$ cat src/rtl/pipeline_stall_ctrl.sv
// Stall/flush sequencer for the 5-stage pipeline: arbitrates hazard, branch, mult/div and halt requests.
// Latency: controls are combinational (Mealy) from state and inputs; they take effect at the same clock edge.
// Backpressure: holds PC/IF/ID/ID/EX for mult/div (MD_LAT cycles) and drain/halt; a resume pulse releases HALTED.
//
// Ports: clk/reset (synchronous, active-high); requests hz_stall, br_taken, md_start, halt_req, resume;
//        controls pc_hold, ifid_hold, ifid_flush, idex_hold, idex_flush, exmem_bubble; status md_done, halted;
//        performance counters stall_cnt/flush_cnt, present only when PIPE_PERF_CNT_EN is defined (else tied to 0).
module pipeline_stall_ctrl #(
    parameter int MD_LAT       = 4,
    parameter int DRAIN_CYCLES = 3,
    parameter int CNT_W        = 32
) (
    input  logic             clk,
    input  logic             reset,
    input  logic             hz_stall,
    input  logic             br_taken,
    input  logic             md_start,
    input  logic             halt_req,
    input  logic             resume,
    output logic             pc_hold,
    output logic             ifid_hold,
    output logic             ifid_flush,
    output logic             idex_hold,
    output logic             idex_flush,
    output logic             exmem_bubble,
    output logic             md_done,
    output logic             halted,
    output logic [CNT_W-1:0] stall_cnt,
    output logic [CNT_W-1:0] flush_cnt
);

    localparam int MW = (MD_LAT > 1) ? $clog2(MD_LAT) : 1;
    localparam int DW = (DRAIN_CYCLES > 1) ? $clog2(DRAIN_CYCLES) : 1;

    typedef enum logic [1:0] {RUN, MD_BUSY, DRAIN, HALTED} state_t;

    state_t         state, nextState;
    logic [MW-1:0]  mdCnt, nextMdCnt;
    logic [DW-1:0]  drainCnt, nextDrainCnt;
    logic           runArb;
    logic           mdIgnore;

    always_comb begin
        pc_hold      = 1'b0;
        ifid_hold    = 1'b0;
        ifid_flush   = 1'b0;
        idex_hold    = 1'b0;
        idex_flush   = 1'b0;
        exmem_bubble = 1'b0;
        md_done      = 1'b0;
        halted       = 1'b0;
        nextState    = state;
        nextMdCnt    = mdCnt;
        nextDrainCnt = drainCnt;
        runArb       = 1'b0;
        mdIgnore     = 1'b0;

        case (state)
            RUN: runArb = 1'b1;
            MD_BUSY: begin
                if (mdCnt != '0) begin
                    pc_hold      = 1'b1;
                    ifid_hold    = 1'b1;
                    idex_hold    = 1'b1;
                    exmem_bubble = 1'b1;
                    nextMdCnt    = mdCnt - MW'(1);
                end else begin
                    // Release cycle: the held mult/div advances at this edge, so its
                    // still-high md_start must not retrigger; other requests arbitrate as in RUN.
                    md_done   = 1'b1;
                    nextState = RUN;
                    runArb    = 1'b1;
                    mdIgnore  = 1'b1;
                end
            end
            DRAIN: begin
                pc_hold    = 1'b1;
                ifid_hold  = 1'b1;
                idex_flush = 1'b1;
                if (drainCnt == '0) begin
                    nextState = HALTED;
                end else begin
                    nextDrainCnt = drainCnt - DW'(1);
                end
            end
            HALTED: begin
                halted = 1'b1;
                if (resume) begin
                    // Flush the halt instruction still sitting in IF/ID and let the PC run.
                    ifid_flush = 1'b1;
                    nextState  = RUN;
                end else begin
                    pc_hold    = 1'b1;
                    ifid_hold  = 1'b1;
                    idex_flush = 1'b1;
                end
            end
            default: nextState = RUN;
        endcase

        if (runArb) begin
            if (md_start && !mdIgnore) begin
                pc_hold      = 1'b1;
                ifid_hold    = 1'b1;
                idex_hold    = 1'b1;
                exmem_bubble = 1'b1;
                nextMdCnt    = MW'(MD_LAT - 1);
                nextState    = MD_BUSY;
            end else if (hz_stall) begin
                // Stall beats branch flush: ifid_hold and ifid_flush never coexist.
                pc_hold    = 1'b1;
                ifid_hold  = 1'b1;
                idex_flush = 1'b1;
            end else if (br_taken) begin
                ifid_flush = 1'b1;
            end else if (halt_req) begin
                pc_hold      = 1'b1;
                ifid_hold    = 1'b1;
                idex_flush   = 1'b1;
                nextDrainCnt = DW'(DRAIN_CYCLES - 1);
                nextState    = DRAIN;
            end
        end

        if (reset) begin
            pc_hold      = 1'b0;
            ifid_hold    = 1'b0;
            ifid_flush   = 1'b0;
            idex_hold    = 1'b0;
            idex_flush   = 1'b0;
            exmem_bubble = 1'b0;
            md_done      = 1'b0;
            halted       = 1'b0;
        end
    end

    always_ff @(posedge clk) begin
        if (reset) begin
            state    <= RUN;
            mdCnt    <= '0;
            drainCnt <= '0;
        end else begin
            state    <= nextState;
            mdCnt    <= nextMdCnt;
            drainCnt <= nextDrainCnt;
        end
    end

`ifdef PIPE_PERF_CNT_EN
    logic [CNT_W-1:0] stallCntQ, flushCntQ;

    // Saturating event counters; they stick at all-ones rather than wrap.
    always_ff @(posedge clk) begin
        if (reset) begin
            stallCntQ <= '0;
            flushCntQ <= '0;
        end else begin
            if (pc_hold && (stallCntQ != '1)) stallCntQ <= stallCntQ + CNT_W'(1);
            if (ifid_flush && (flushCntQ != '1)) flushCntQ <= flushCntQ + CNT_W'(1);
        end
    end

    assign stall_cnt = stallCntQ;
    assign flush_cnt = flushCntQ;
`else
    assign stall_cnt = '0;
    assign flush_cnt = '0;
`endif

endmodule

$ cat config.mk
export PLATFORM = ihp-sg13g2
export DESIGN_NAME = pipeline_stall_ctrl
export DESIGN_NICKNAME = d
export VERILOG_FILES = /design/src/rtl/pipeline_stall_ctrl.sv
export SDC_FILE = /design/constraint.sdc
export NUM_CORES = 1
export LEC_CHECK = 0
export ABC_AREA = 1
export BUFFER_PORTS_ARGS = -buffer_cell sg13g2_buf_2
export CORE_AREA = 20 20 83 86
export DETAILED_ROUTE_END_ITERATION = 6
export DIE_AREA = 0 0 103 106
export PLACE_DENSITY = 0.7
export SLEW_MARGIN = 30
export SYNTH_ARGS = -nofsm -noshare
export SYNTH_HDL_FRONTEND = slang
export SYNTH_SLANG_ARGS = --single-unit
$ cat constraint.sdc
create_clock -name clk -period 2 [get_ports clk]
set_input_delay 0.3 -clock clk [delete_from_list [all_inputs] [get_ports clk]]
set_output_delay 0.3 -clock clk [all_outputs]
set_load 0.005 [all_outputs]
# After elaboration in Yosys (flattened, before gate mapping)
# Cells that the tools add are included.
# word_totals
reg_bits	6
word_cells	66
# op_classes
add_sub_neg	2
n_eq_ne	3
muxes	53
n_reduce_logical	5
# op_table
cell	count
$mux 2	19
$mux 1	30
$pmux 2 s3	1
$eq 2x2->1 const B	2
$logic_not 2->1	2
$pmux 1 s2	2
$sub 2x1->2 const B	2
$pmux 1 s3	1
$eq 2x1->1 const B	1
$reduce_bool 2->1	1
$logic_and 1x1->1	1
$logic_not 1->1	1

# Longest topological paths before layout
# Gate-level depths: netlist of the first run.
# depth
word_depth	9
mapped_depth	7
mapped_depth_nobuf	6

# Least setup slack after synthesis of the first run
# Ideal clock, no wire load.
# synth_timing
kind	reg-to-output
startpoint	register state[1]
endpoint	output idex_hold
t_arrival_ns	0.707
required_ns	1.700
path_slack_ns	0.993
stages_incl_launch_ff	7
path_buffers	1
cell_sequence	dfrbpq_1 inv_4 nor2_1 nand3_1 nand3_1 nor2b_1 buf_1
# synth_via
elab_chain_cells	7
elab_cells_between_ends	10
classes_between	eq/ne: 1; mux: 6; reduce/logical: 3
# synth_rtl
item	line_no	text
from (decl)	37	state_t state, nextState;
from (signal assigned)	143	state <= nextState;
$eq 2x1->1	-	
$mux 1	58	case (state)
$logic_not 1->1	102	if (md_start && !mdIgnore) begin
$logic_and 1x1->1	102	
$mux 1	-	
$mux 1 (*) (2 in a row)	-	
to (decl)	23	output logic idex_hold,
# Mark *: on every way between the ends. The rest lies on a longest branch, timed or not.

# Final worst setup path of the first run
# layout_timing
startpoint	register state[1]
endpoint	output exmem_bubble
# layout_via
elab_chain_cells	7
elab_cells_between_ends	10
classes_between	eq/ne: 1; mux: 6; reduce/logical: 3
# layout_rtl
item	line_no	text
$eq 2x1->1	58	
$mux 1	58	
$logic_not 1->1	102	
$logic_and 1x1->1	102	
$mux 1	102	
$mux 1 (*)	101	if (runArb) begin
$mux 1 (*)	125	if (reset) begin
to (decl)	25	output logic exmem_bubble,
# Marks and branches as above.

==> results.py, run 1 <==
metrics = {
    "setup_path": {
        "end_kind": "output port",
        "slowest_stage": "dfrbpq_1",
        "crit_path_max_fanout": 7,
        "start_kind": "register",
        "crit_top_cell": "nand3_1",
        "crit_start": "state[1]",
        "crit_chain": "inv_4 -> nor2_1 -> nand3_1 -> nand3_1 -> nor2b_1 -> buf_2",
        "max_stage_delay_ns": 0.25,
        "crit_family": "simple AND/OR/NAND/NOR gates",
        "worst_ep_arrival_time_ns": 0.98,
        "path_class": "reg -> out",
        "ff2ff_setup_slack_ns": 1.12,
        "crit_buf_inv": 2,
        "r2r-start": "state[1]",
        "required_ns": 1.70,
    },
    "timing": {
        "hold_viol": 0,
        "max-slew-margin-rel_pct": 92.6,
        "tightest_slew_ns": 0.187,
        "rsz0062_at_grt": "false",
        "hold_ws_ns": 0.312,
        "period_share_pct": 63.9,
        "finalSetupViolations": 0,
        "drv_fanout": 0,
        "finalClockSkew_ns": 0.00122,
        "period_needed_ns": 1.28,
        "final_max_slew_viol_count": 0,
        "fmax_ghz": 0.782,
        "tns_ns": 0,
    },
    "layout": {
        "nFillCells": 266,
        "multiInputGateArea_sq_um": 419,
        "seq_area_sq_um": 294,
        "syn2layout_area_growth_pct": 13.8,
        "layout_commonest_cell": "tielo",
        "drive_gt1_share_pct": 16.4,
        "final_net_count": 161,
        "n_antenna_cell": 0,
        "most-common-layout-cells": "tielo, buf_2, inv_1, nand2_1",
    },
    "placed_design": {
        "gp_routability_congestion": 0.560,
        "place_hpwl_mm": 3.02,
        "io_buffer_count": 14,
    },
    "job": {
        "drv_cap": 0,
    },
    "yosys": {
        "synth-seq-area-share_pct": 23.0,
        "yosysUniqueCellTypes": 17,
        "yosysTopAreaCell": "buf_1",
        "synth_top_area_share_pct": 37.5,
        "syn_avg_cell_area_sq_um": 9.68,
        "yosys_warnings": 1,
        "synth_seq_cells": 6,
        "syn-cell-area_sq_um": 1280,
        "synthCells": 132,
        "synthTopCellsByArea": "buf_1, dfrbpq_1, nand2_1, a21oi_1, nand3_1",
    },
    "status": {
        "status": "completed",
    },
    "clock_tree": {
        "clock-root-buffer": "buf_2",
        "clk_path_buf_depth": 2,
        "cts_buffers": 3,
        "postCtsSetupBuffers": 0,
        "cts_tree": "done",
        "hold_buffers": 0,
        "clock-sinks": 6,
        "post_cts_resized": 0,
        "path_clk_slew_ns": 0.04,
        "clock_latency_ns": 0.14,
        "htree_levels": 1,
    },
    "power_and_ir_drop": {
        "power.leakage_nw": 144,
        "ir_worst_vdd_mv": 1.98,
        "power_density_nw_per_um2": 211,
    },
    "global_route": {
        "grt_pass1_vias": 602,
        "grt.total_usage_pct": 4.02,
        "grt_max_degree": 9,
        "grt_pass1_wl_mm": 4.50,
        "grt_overflow": 0,
        "antenna_found_initial": 0,
    },
    "drt": {
        "wire_per_inst_um": 21.4,
        "vias_per_cell": 3.53,
        "wl_metal4_um": 11,
        "ant_nets": 0,
        "drt_iter0_markers": 35,
        "first_pass_iters": 4,
        "via_count": 536,
        "totalWireLength_mm": 3.25,
        "drc": 0,
        "wl_metal3_mm": 1.26,
        "wl_metal2_mm": 1.97,
    },
    "die": {
        "io_pins": 79,
        "die_y_um": 106,
        "coreArea_sq_um": 3770,
        "die_area_sq_um": 10900,
        "die_w_um": 103,
        "rows": 16,
        "initial_core_util_pct": 33.8,
        "n_tap_cell": 0,
    },
    "min_path": {
        "hp-class": "reg -> reg",
        "hp-start": "drainCnt[1]",
    },
}
-- tightest hold or removal path: cells and delay by family, from the launching register on --
family	cells	cell delay (ns)
AO/OA/AOI/OAI	1	0.06
flip-flops	1	0.18
AND/OR/NAND/NOR	1	0.04
-- logic make-up (layout without fill, tap and decap cells) --
group | count (synthesis) | in the layout | share of synthesized area, %
flops | 6 | 6 | 23.0
buf+inv | 77 | 29 | 43.0
other cells | 2 | 70 | 1.14
compound gates | 10 | 10 | 7.10
simple gates | 37 | 37 | 25.7
-- final timing paths --
path / end / cells past startpoint
setup / recovery: exmem_bubble / 6
hold / removal: drainCnt[1] / 2
setup reg to reg: drainCnt[1] / 6
hold reg to reg: drainCnt[1] / 2
-- metal layers --
layer	track usage, %	up-vias	part of all wire, %
Metal1	-	317	-
Metal4	0	0	0.34
Metal5	0	-	0
Metal3	5.86	2	39
Metal2	11.0	217	61
-- synthesized netlist by cell type --
cell type / n
buf_1: 66
and2_1: 1
tiehi: 1
nand2_2: 2
inv_1: 9
nor2_1: 6
nor3_1: 5
inv_4: 2
a21oi_1: 6
tielo: 1
o21ai_1: 4
nand2_1: 8
nand3b_1: 2
nor2b_1: 3
nand3_1: 6
dfrbpq_1: 6
nor2_2: 4
-- area by class of cell --
cell class | count | share of cell area, %
tie | 70 | 35.0
multi-input combinational | 47 | 28.8
sequential | 6 | 20.2
timing repair buffer | 15 | 9.24
inverter | 11 | 4.87
clock buffer | 3 | 1.87
-- per-stage QoR --
stage          power, mW  worst slack, ns  std cells  utilization (%)  cell area (sq um)
2_1_floorplan      0.250            0.993        200                -               1770
3_3_place_gp       0.247            0.850        149             37.8               1430
3_5_place_dp       0.248            0.824        149             37.8               1430
4_1_cts            0.303            0.706        152             38.5               1450
5_1_grt            0.328            0.571        152             38.5               1450
6_report           0.307            0.722        152             38.5               1450
-- sequential cells by signal, summed over array words and instances (netlist names) --
| name | count |
|---|---|
| state | 2 |
| drainCnt | 2 |
| mdCnt | 2 |
-- where the power goes --
part           total (mW)  switching [mW]  internal [mW]
clock network      0.0538          0.0243         0.0294
logic              0.0750          0.0498         0.0252
registers           0.178         0.00583          0.172
No activity file was read; power rests on OpenSTA's default activity.
==> run 2, diff against run 1 <==
--- a/config.mk
+++ b/config.mk
@@ -5,12 +5,12 @@
 export SDC_FILE = /design/constraint.sdc
 export NUM_CORES = 1
 export LEC_CHECK = 0
-export ABC_AREA = 1
+export ABC_AREA = 0
 export BUFFER_PORTS_ARGS = -buffer_cell sg13g2_buf_2
 export CORE_AREA = 20 20 83 86
 export DETAILED_ROUTE_END_ITERATION = 6
 export DIE_AREA = 0 0 103 106
-export PLACE_DENSITY = 0.7
+export PLACE_DENSITY = 0.73
 export SLEW_MARGIN = 30
 export SYNTH_ARGS = -nofsm -noshare
 export SYNTH_HDL_FRONTEND = slang
==> constraint.sdc (replaced) <==
create_clock -name clk -period 1.11 [get_ports clk]
set_input_delay 0.1665 -clock clk [delete_from_list [all_inputs] [get_ports clk]]
set_output_delay 0.1665 -clock clk [all_outputs]
set_load 0.005 [all_outputs]
==> run 2 against run 1 <==
  * Core utilization rose by 2.1 points
  * Combinational power increased by 100%
  * Via count rose by 17%
  * Critical endpoint is now ifid_hold
  * Largest power group unchanged
==> results.py, run 2 <==
metrics = {
    "status": {
        "status": "completed",
    },
    "power_and_ir_drop": {
        "power_density_nw_per_um2": 379,
        "power.leakage_nw": 141,
        "ir_worst_vdd_mv": 1.89,
    },
    "die": {
        "coreArea_sq_um": 3770,
        "io_pins": 79,
        "initial_core_util_pct": 33.7,
        "die_w_um": 103,
        "die_area_sq_um": 10900,
        "rows": 16,
        "die_y_um": 106,
        "n_tap_cell": 0,
    },
    "placed_design": {
        "place_ws_ns": 0.168,
        "gp_routability_congestion": 0.584,
        "io_buffer_count": 14,
        "place_hpwl_mm": 3.16,
    },
    "layout": {
        "nFillCells": 253,
        "layout_commonest_cell": "tielo",
        "drive_gt1_share_pct": 15.4,
        "final_net_count": 165,
        "most-common-layout-cells": "tielo, buf_2, buf_1, nor2b_1",
        "syn2layout_area_growth_pct": 20.5,
        "reg_top3": "drainCnt (2), mdCnt (2), state (2)",
        "n_antenna_cell": 0,
    },
    "clock_tree": {
        "cts_tree": "done",
        "path_clk_slew_ns": 0.04,
        "htree_levels": 1,
        "clock-sinks": 6,
        "clock_latency_ns": 0.15,
        "clk_path_buf_depth": 2,
        "clock-root-buffer": "buf_2",
        "cts_buffers": 3,
    },
    "yosys": {
        "yosysUniqueCellTypes": 22,
        "yosys_warnings": 1,
        "synth_seq_cells": 6,
        "yosysTopAreaCell": "buf_1",
        "synthTopCellsByArea": "buf_1, dfrbpq_1, a21oi_1, nor2b_1, nor3_1",
        "yosys.cell_count.top_type": "buf_1",
        "syn-cell-area_sq_um": 1270,
        "synth_ff_type": "dfrbpq_1",
        "synth_top_area_share_pct": 37.7,
        "synthCells": 126,
        "synthTopCellsByCount": "buf_1, a21oi_1, nor2b_1, dfrbpq_1",
        "syn_avg_cell_area_sq_um": 10.1,
        "synth-seq-area-share_pct": 23.1,
    },
    "setup_path": {
        "crit_start": "mdCnt[0]",
        "crit_chain": "o21ai_1 -> and3_1 -> a21oi_2 -> buf_2",
        "r2r-start": "mdCnt[0]",
        "max_stage_delay_ns": 0.21,
        "ff2ff_setup_slack_ns": 0.09,
        "crit_cells": 4,
        "path_class": "reg -> out",
        "end_kind": "output port",
        "r2r-end": "state[0]",
        "crit_path_max_fanout": 5,
        "worst_ep_arrival_time_ns": 0.89,
        "slowest_stage": "dfrbpq_2",
        "ff2ff_path_depth": 7,
        "required_ns": 0.94,
        "start_kind": "register",
        "crit_family": "compound AO/OA/AOI/OAI gates",
        "crit_buf_inv": 1,
        "endpoint": "ifid_hold",
    },
    "global_route": {
        "grt_overflow": 0,
        "grt_pass1_wl_mm": 4.95,
        "antenna_found_initial": 0,
        "grt_pass1_vias": 657,
        "grt_max_degree": 9,
        "grt.total_usage_pct": 4.44,
    },
    "timing": {
        "period_share_pct": 95.3,
        "drv_fanout": 0,
        "hold_viol": 0,
        "tightest_slew_ns": 0.196,
        "finalSetupViolations": 0,
        "setup_ws_ns": 0.0523,
        "max-slew-margin-rel_pct": 92.2,
        "finalClockSkew_ns": 0.00531,
        "fmax_ghz": 0.945,
        "period_needed_ns": 1.06,
        "final_max_slew_viol_count": 0,
        "tns_ns": 0,
    },
    "drt": {
        "wl_metal4_um": 55,
        "wl_metal3_mm": 1.61,
        "wl_metal2_mm": 1.96,
        "first_pass_iters": 4,
        "drt_iter0_markers": 55,
        "wire_per_inst_um": 23.2,
        "via_count": 629,
        "ant_nets": 0,
        "drc": 0,
        "totalWireLength_mm": 3.63,
        "vias_per_cell": 4.03,
    },
    "job": {
        "drv_cap": 0,
    },
    "min_path": {
        "hp-class": "in -> reg",
    },
}
==> run 2: power by group <==
part | total [mW] | internal (mW) | switching [mW]
clock network | 0.104 | 0.0531 | 0.0509
registers | 0.325 | 0.314 | 0.0115
logic | 0.152 | 0.0581 | 0.0936
total | 0.581 | 0.425 | 0.156
==> run 2: worst min-delay path by stage <==
| stage | start | endpoint | slack, ns | cells after the start |
|---|---|---|---|---|
| detailed placement | drainCnt[1] | drainCnt[1] | 0.31 | 2 |
| CTS | reset | state[0] | 0.20 | 2 |
| finish | reset | state[0] | 0.19 | 2 |
| global route | reset | state[0] | 0.20 | 2 |
| floorplan | reset | drainCnt[1] | 0.22 | 1 |
| global placement | drainCnt[1] | drainCnt[1] | 0.31 | 2 |
==> run 2: cells by family (layout without fill, tap and decap cells) <==
kind of cell	count (synthesis)	in the layout	synth area share [%]
buffers and inverters	72	34	41.2
other	2	70	1.14
muxes	1	1	1.43
and+or+nand+nor	30	30	21.3
AOI/OAI and AO/OA	15	15	11.8
DFF	6	6	23.1
==> run 2: per-layer routing <==
metal | vias up | GRT usage (%) | share of wire, %
Metal5 | - | 0 | 0
Metal4 | 0 | 0 | 1.5
Metal3 | 10 | 6.88 | 44
Metal2 | 286 | 11.6 | 54
Metal1 | 333 | - | -
==> run 2: repair_timing <==
item | 4_1_cts | 5_1_grt
resized for setup | 1 | 6
hold buffers | 0 | 0
endpoints found under the hold margin | 0 | 0
pin swaps | 0 | 4
setup buffers | 0 | 8
setup endpoints to repair | 1 | 6
==> run 2: layout make-up <==
cell class                      count  area, sq um  area share (%)
Inverter                            4         23.6            1.54
Multi-Input combinational cell     46          452            29.5
Timing Repair Buffer               27          221            14.4
Clock buffer                        3         27.2            1.78
Sequential cell                     6          301            19.6
Tie cell                           70          508            33.1
==> run 2: stage by stage <==
step | util (%) | instance area [sq um] | power, mW | hold slack, ns | instances
final | 40.6 | 1530 | 0.581 | 0.188 | 156
after global routing | 40.6 | 1530 | 0.617 | 0.195 | 156
after CTS | 38.6 | 1460 | 0.550 | 0.198 | 148
after detailed placement | 37.8 | 1430 | 0.444 | 0.313 | 145
after global placement | 37.8 | 1430 | 0.440 | 0.312 | 145
after floorplan | - | 1770 | 0.448 | 0.219 | 194
==> run 3, diff against run 2 <==
--- a/config.mk
+++ b/config.mk
@@ -10,6 +10,7 @@
 export CORE_AREA = 20 20 83 86
 export DETAILED_ROUTE_END_ITERATION = 6
 export DIE_AREA = 0 0 103 106
+export MAX_ROUTING_LAYER = Metal4
 export PLACE_DENSITY = 0.73
 export SLEW_MARGIN = 30
 export SYNTH_ARGS = -nofsm -noshare
==> run 3 against run 2 <==
  * Clock power about the same
  * Sequential share of layout area about the same
  * Sequential power is essentially flat
  * Flip-flop and latch count is the same
  * Setup slack better by 0.019 ns
  * Cell count unchanged
  * Power hardly changed
  * Worst hold slack barely moved
  * Largest power group unchanged
==> results.py, run 3 (synthesized netlist as in run 2, its figures left out) <==
metrics = {
    "min_path": {
        "holdPathEnd": "state[0]",
        "hold_depth": 2,
        "hp-class": "in -> reg",
        "hp-start": "reset",
    },
    "clock_tree": {
        "cts_buffers": 3,
        "clock-root-buffer": "buf_2",
        "path_clk_slew_ns": 0.04,
        "clock-sinks": 6,
        "clock_latency_ns": 0.15,
        "hold_buffers": 0,
        "cts_tree": "done",
        "clk_path_buf_depth": 2,
        "htree_levels": 1,
    },
    "drt": {
        "wire_per_inst_um": 23.4,
        "first_pass_iters": 4,
        "totalWireLength_mm": 3.65,
        "wl_metal2_mm": 1.96,
        "drt_iter0_markers": 32,
        "ant_nets": 0,
        "wl_metal4_um": 72,
        "drc": 0,
        "via_count": 646,
        "wl_metal3_mm": 1.62,
        "vias_per_cell": 4.14,
    },
    "timing": {
        "tightest_slew_ns": 0.187,
        "hold_viol": 0,
        "max-slew-margin-rel_pct": 92.5,
        "final_max_slew_viol_count": 0,
        "period_needed_ns": 1.04,
        "period_share_pct": 93.6,
        "finalSetupViolations": 0,
        "fmax_ghz": 0.963,
        "finalClockSkew_ns": 0.00378,
        "drv_fanout": 0,
    },
    "global_route": {
        "grt_max_degree": 9,
        "grt_overflow": 0,
        "grt_pass1_wl_mm": 4.95,
        "antenna_found_initial": 0,
        "grt_pass1_vias": 656,
        "grt.total_usage_pct": 6.24,
    },
    "placed_design": {
        "gp_routability_congestion": 0.731,
        "io_buffer_count": 14,
        "placed_cells": 145,
        "place_hpwl_mm": 3.16,
    },
    "layout": {
        "most-common-layout-cells": "tielo, buf_2, buf_1, nor2b_1",
        "layout.cells.non_filler": 156,
        "nFillCells": 253,
        "layout_commonest_cell": "tielo",
        "multiInputGateArea_sq_um": 452,
        "syn2layout_area_growth_pct": 20.7,
        "drive_gt1_share_pct": 16.0,
        "final_net_count": 165,
        "n_antenna_cell": 0,
        "reg_top3": "drainCnt (2), mdCnt (2), state (2)",
        "seq_area_sq_um": 301,
    },
    "power_and_ir_drop": {
        "power_uw": 582,
        "power.leakage_nw": 141,
        "ir_worst_vdd_mv": 1.71,
        "power_density_nw_per_um2": 379,
    },
    "die": {
        "coreArea_sq_um": 3770,
        "die_y_um": 106,
        "io_pins": 79,
        "n_tap_cell": 0,
        "initial_core_util_pct": 33.7,
        "rows": 16,
        "die_area_sq_um": 10900,
        "die_w_um": 103,
    },
    "setup_path": {
        "r2r-end": "state[0]",
        "max_stage_delay_ns": 0.21,
        "path_class": "reg -> out",
        "required_ns": 0.94,
        "start_kind": "register",
        "crit_path_max_fanout": 5,
        "worst_ep_arrival_time_ns": 0.87,
        "end_kind": "output port",
        "crit_chain": "o21ai_1 -> and3_1 -> a21oi_2 -> buf_2",
        "ff2ff_setup_slack_ns": 0.09,
        "r2r-start": "state[0]",
        "ff2ff_path_depth": 7,
        "slowest_stage": "dfrbpq_2",
    },
    "job": {
        "drv_cap": 0,
    },
    "status": {
        "status": "completed",
    },
}
==> run 3: cell type report <==
class	instances	share of cell area, %
Multi-Input combinational cell	46	29.4
Inverter	4	1.54
Clock buffer	3	1.77
Tie cell	70	33.1
Timing Repair Buffer	27	14.5
Sequential cell	6	19.6
==> run 3: per-stage QoR <==
step	TNS, ns	utilization, %	area [sq um]	setup slack [ns]	hold slack (ns)
after floorplan	0	-	1770	0.273	0.219
after global routing	-0.0224	40.7	1530	-0.00801	0.192
final	0	40.7	1530	0.0714	0.187
after detailed placement	0	37.8	1430	0.168	0.313
after CTS	0	38.6	1460	0.00229	0.198
after global placement	0	37.8	1430	0.186	0.312
==> run 3: repair_timing <==
action	CTS	global route
setup buffers	0	8
endpoints found under the hold margin	0	0
endpoints found under the setup margin	1	6
pin swaps	0	5
gates resized for setup	1	7
==> run 3: where the power goes <==
group	total (mW)	internal, mW	switching, mW
clock network	0.103	0.0531	0.0500
registers	0.326	0.314	0.0117
logic	0.153	0.0588	0.0940
==> run 3: worst max-delay path: cells and delay by family, from the launching register on <==
kind / cells / cell delay [ns]
DFF: 1 / 0.21
AOI/OAI and AO/OA: 2 / 0.25
and+or+nand+nor: 1 / 0.19
buffers and inverters: 1 / 0.09
==> run 3: worst max path at each step <==
stage                  start         end
finish              mdCnt[0]   ifid_hold
global route        state[0]    state[0]
CTS                 mdCnt[1]   ifid_hold
detailed placement  state[0]  idex_flush
global placement    mdCnt[1]     pc_hold
floorplan           mdCnt[1]     pc_hold
==> run 3: routing by layer <==
metal   vias to the layer above  share of wire [%]  global-route usage (%)
Metal5                        -                  0                       -
Metal4                        0                2.0                       0
Metal3                       15                 44                    6.91
Metal2                      297                 54                    11.5
Metal1                      334                  -                       -
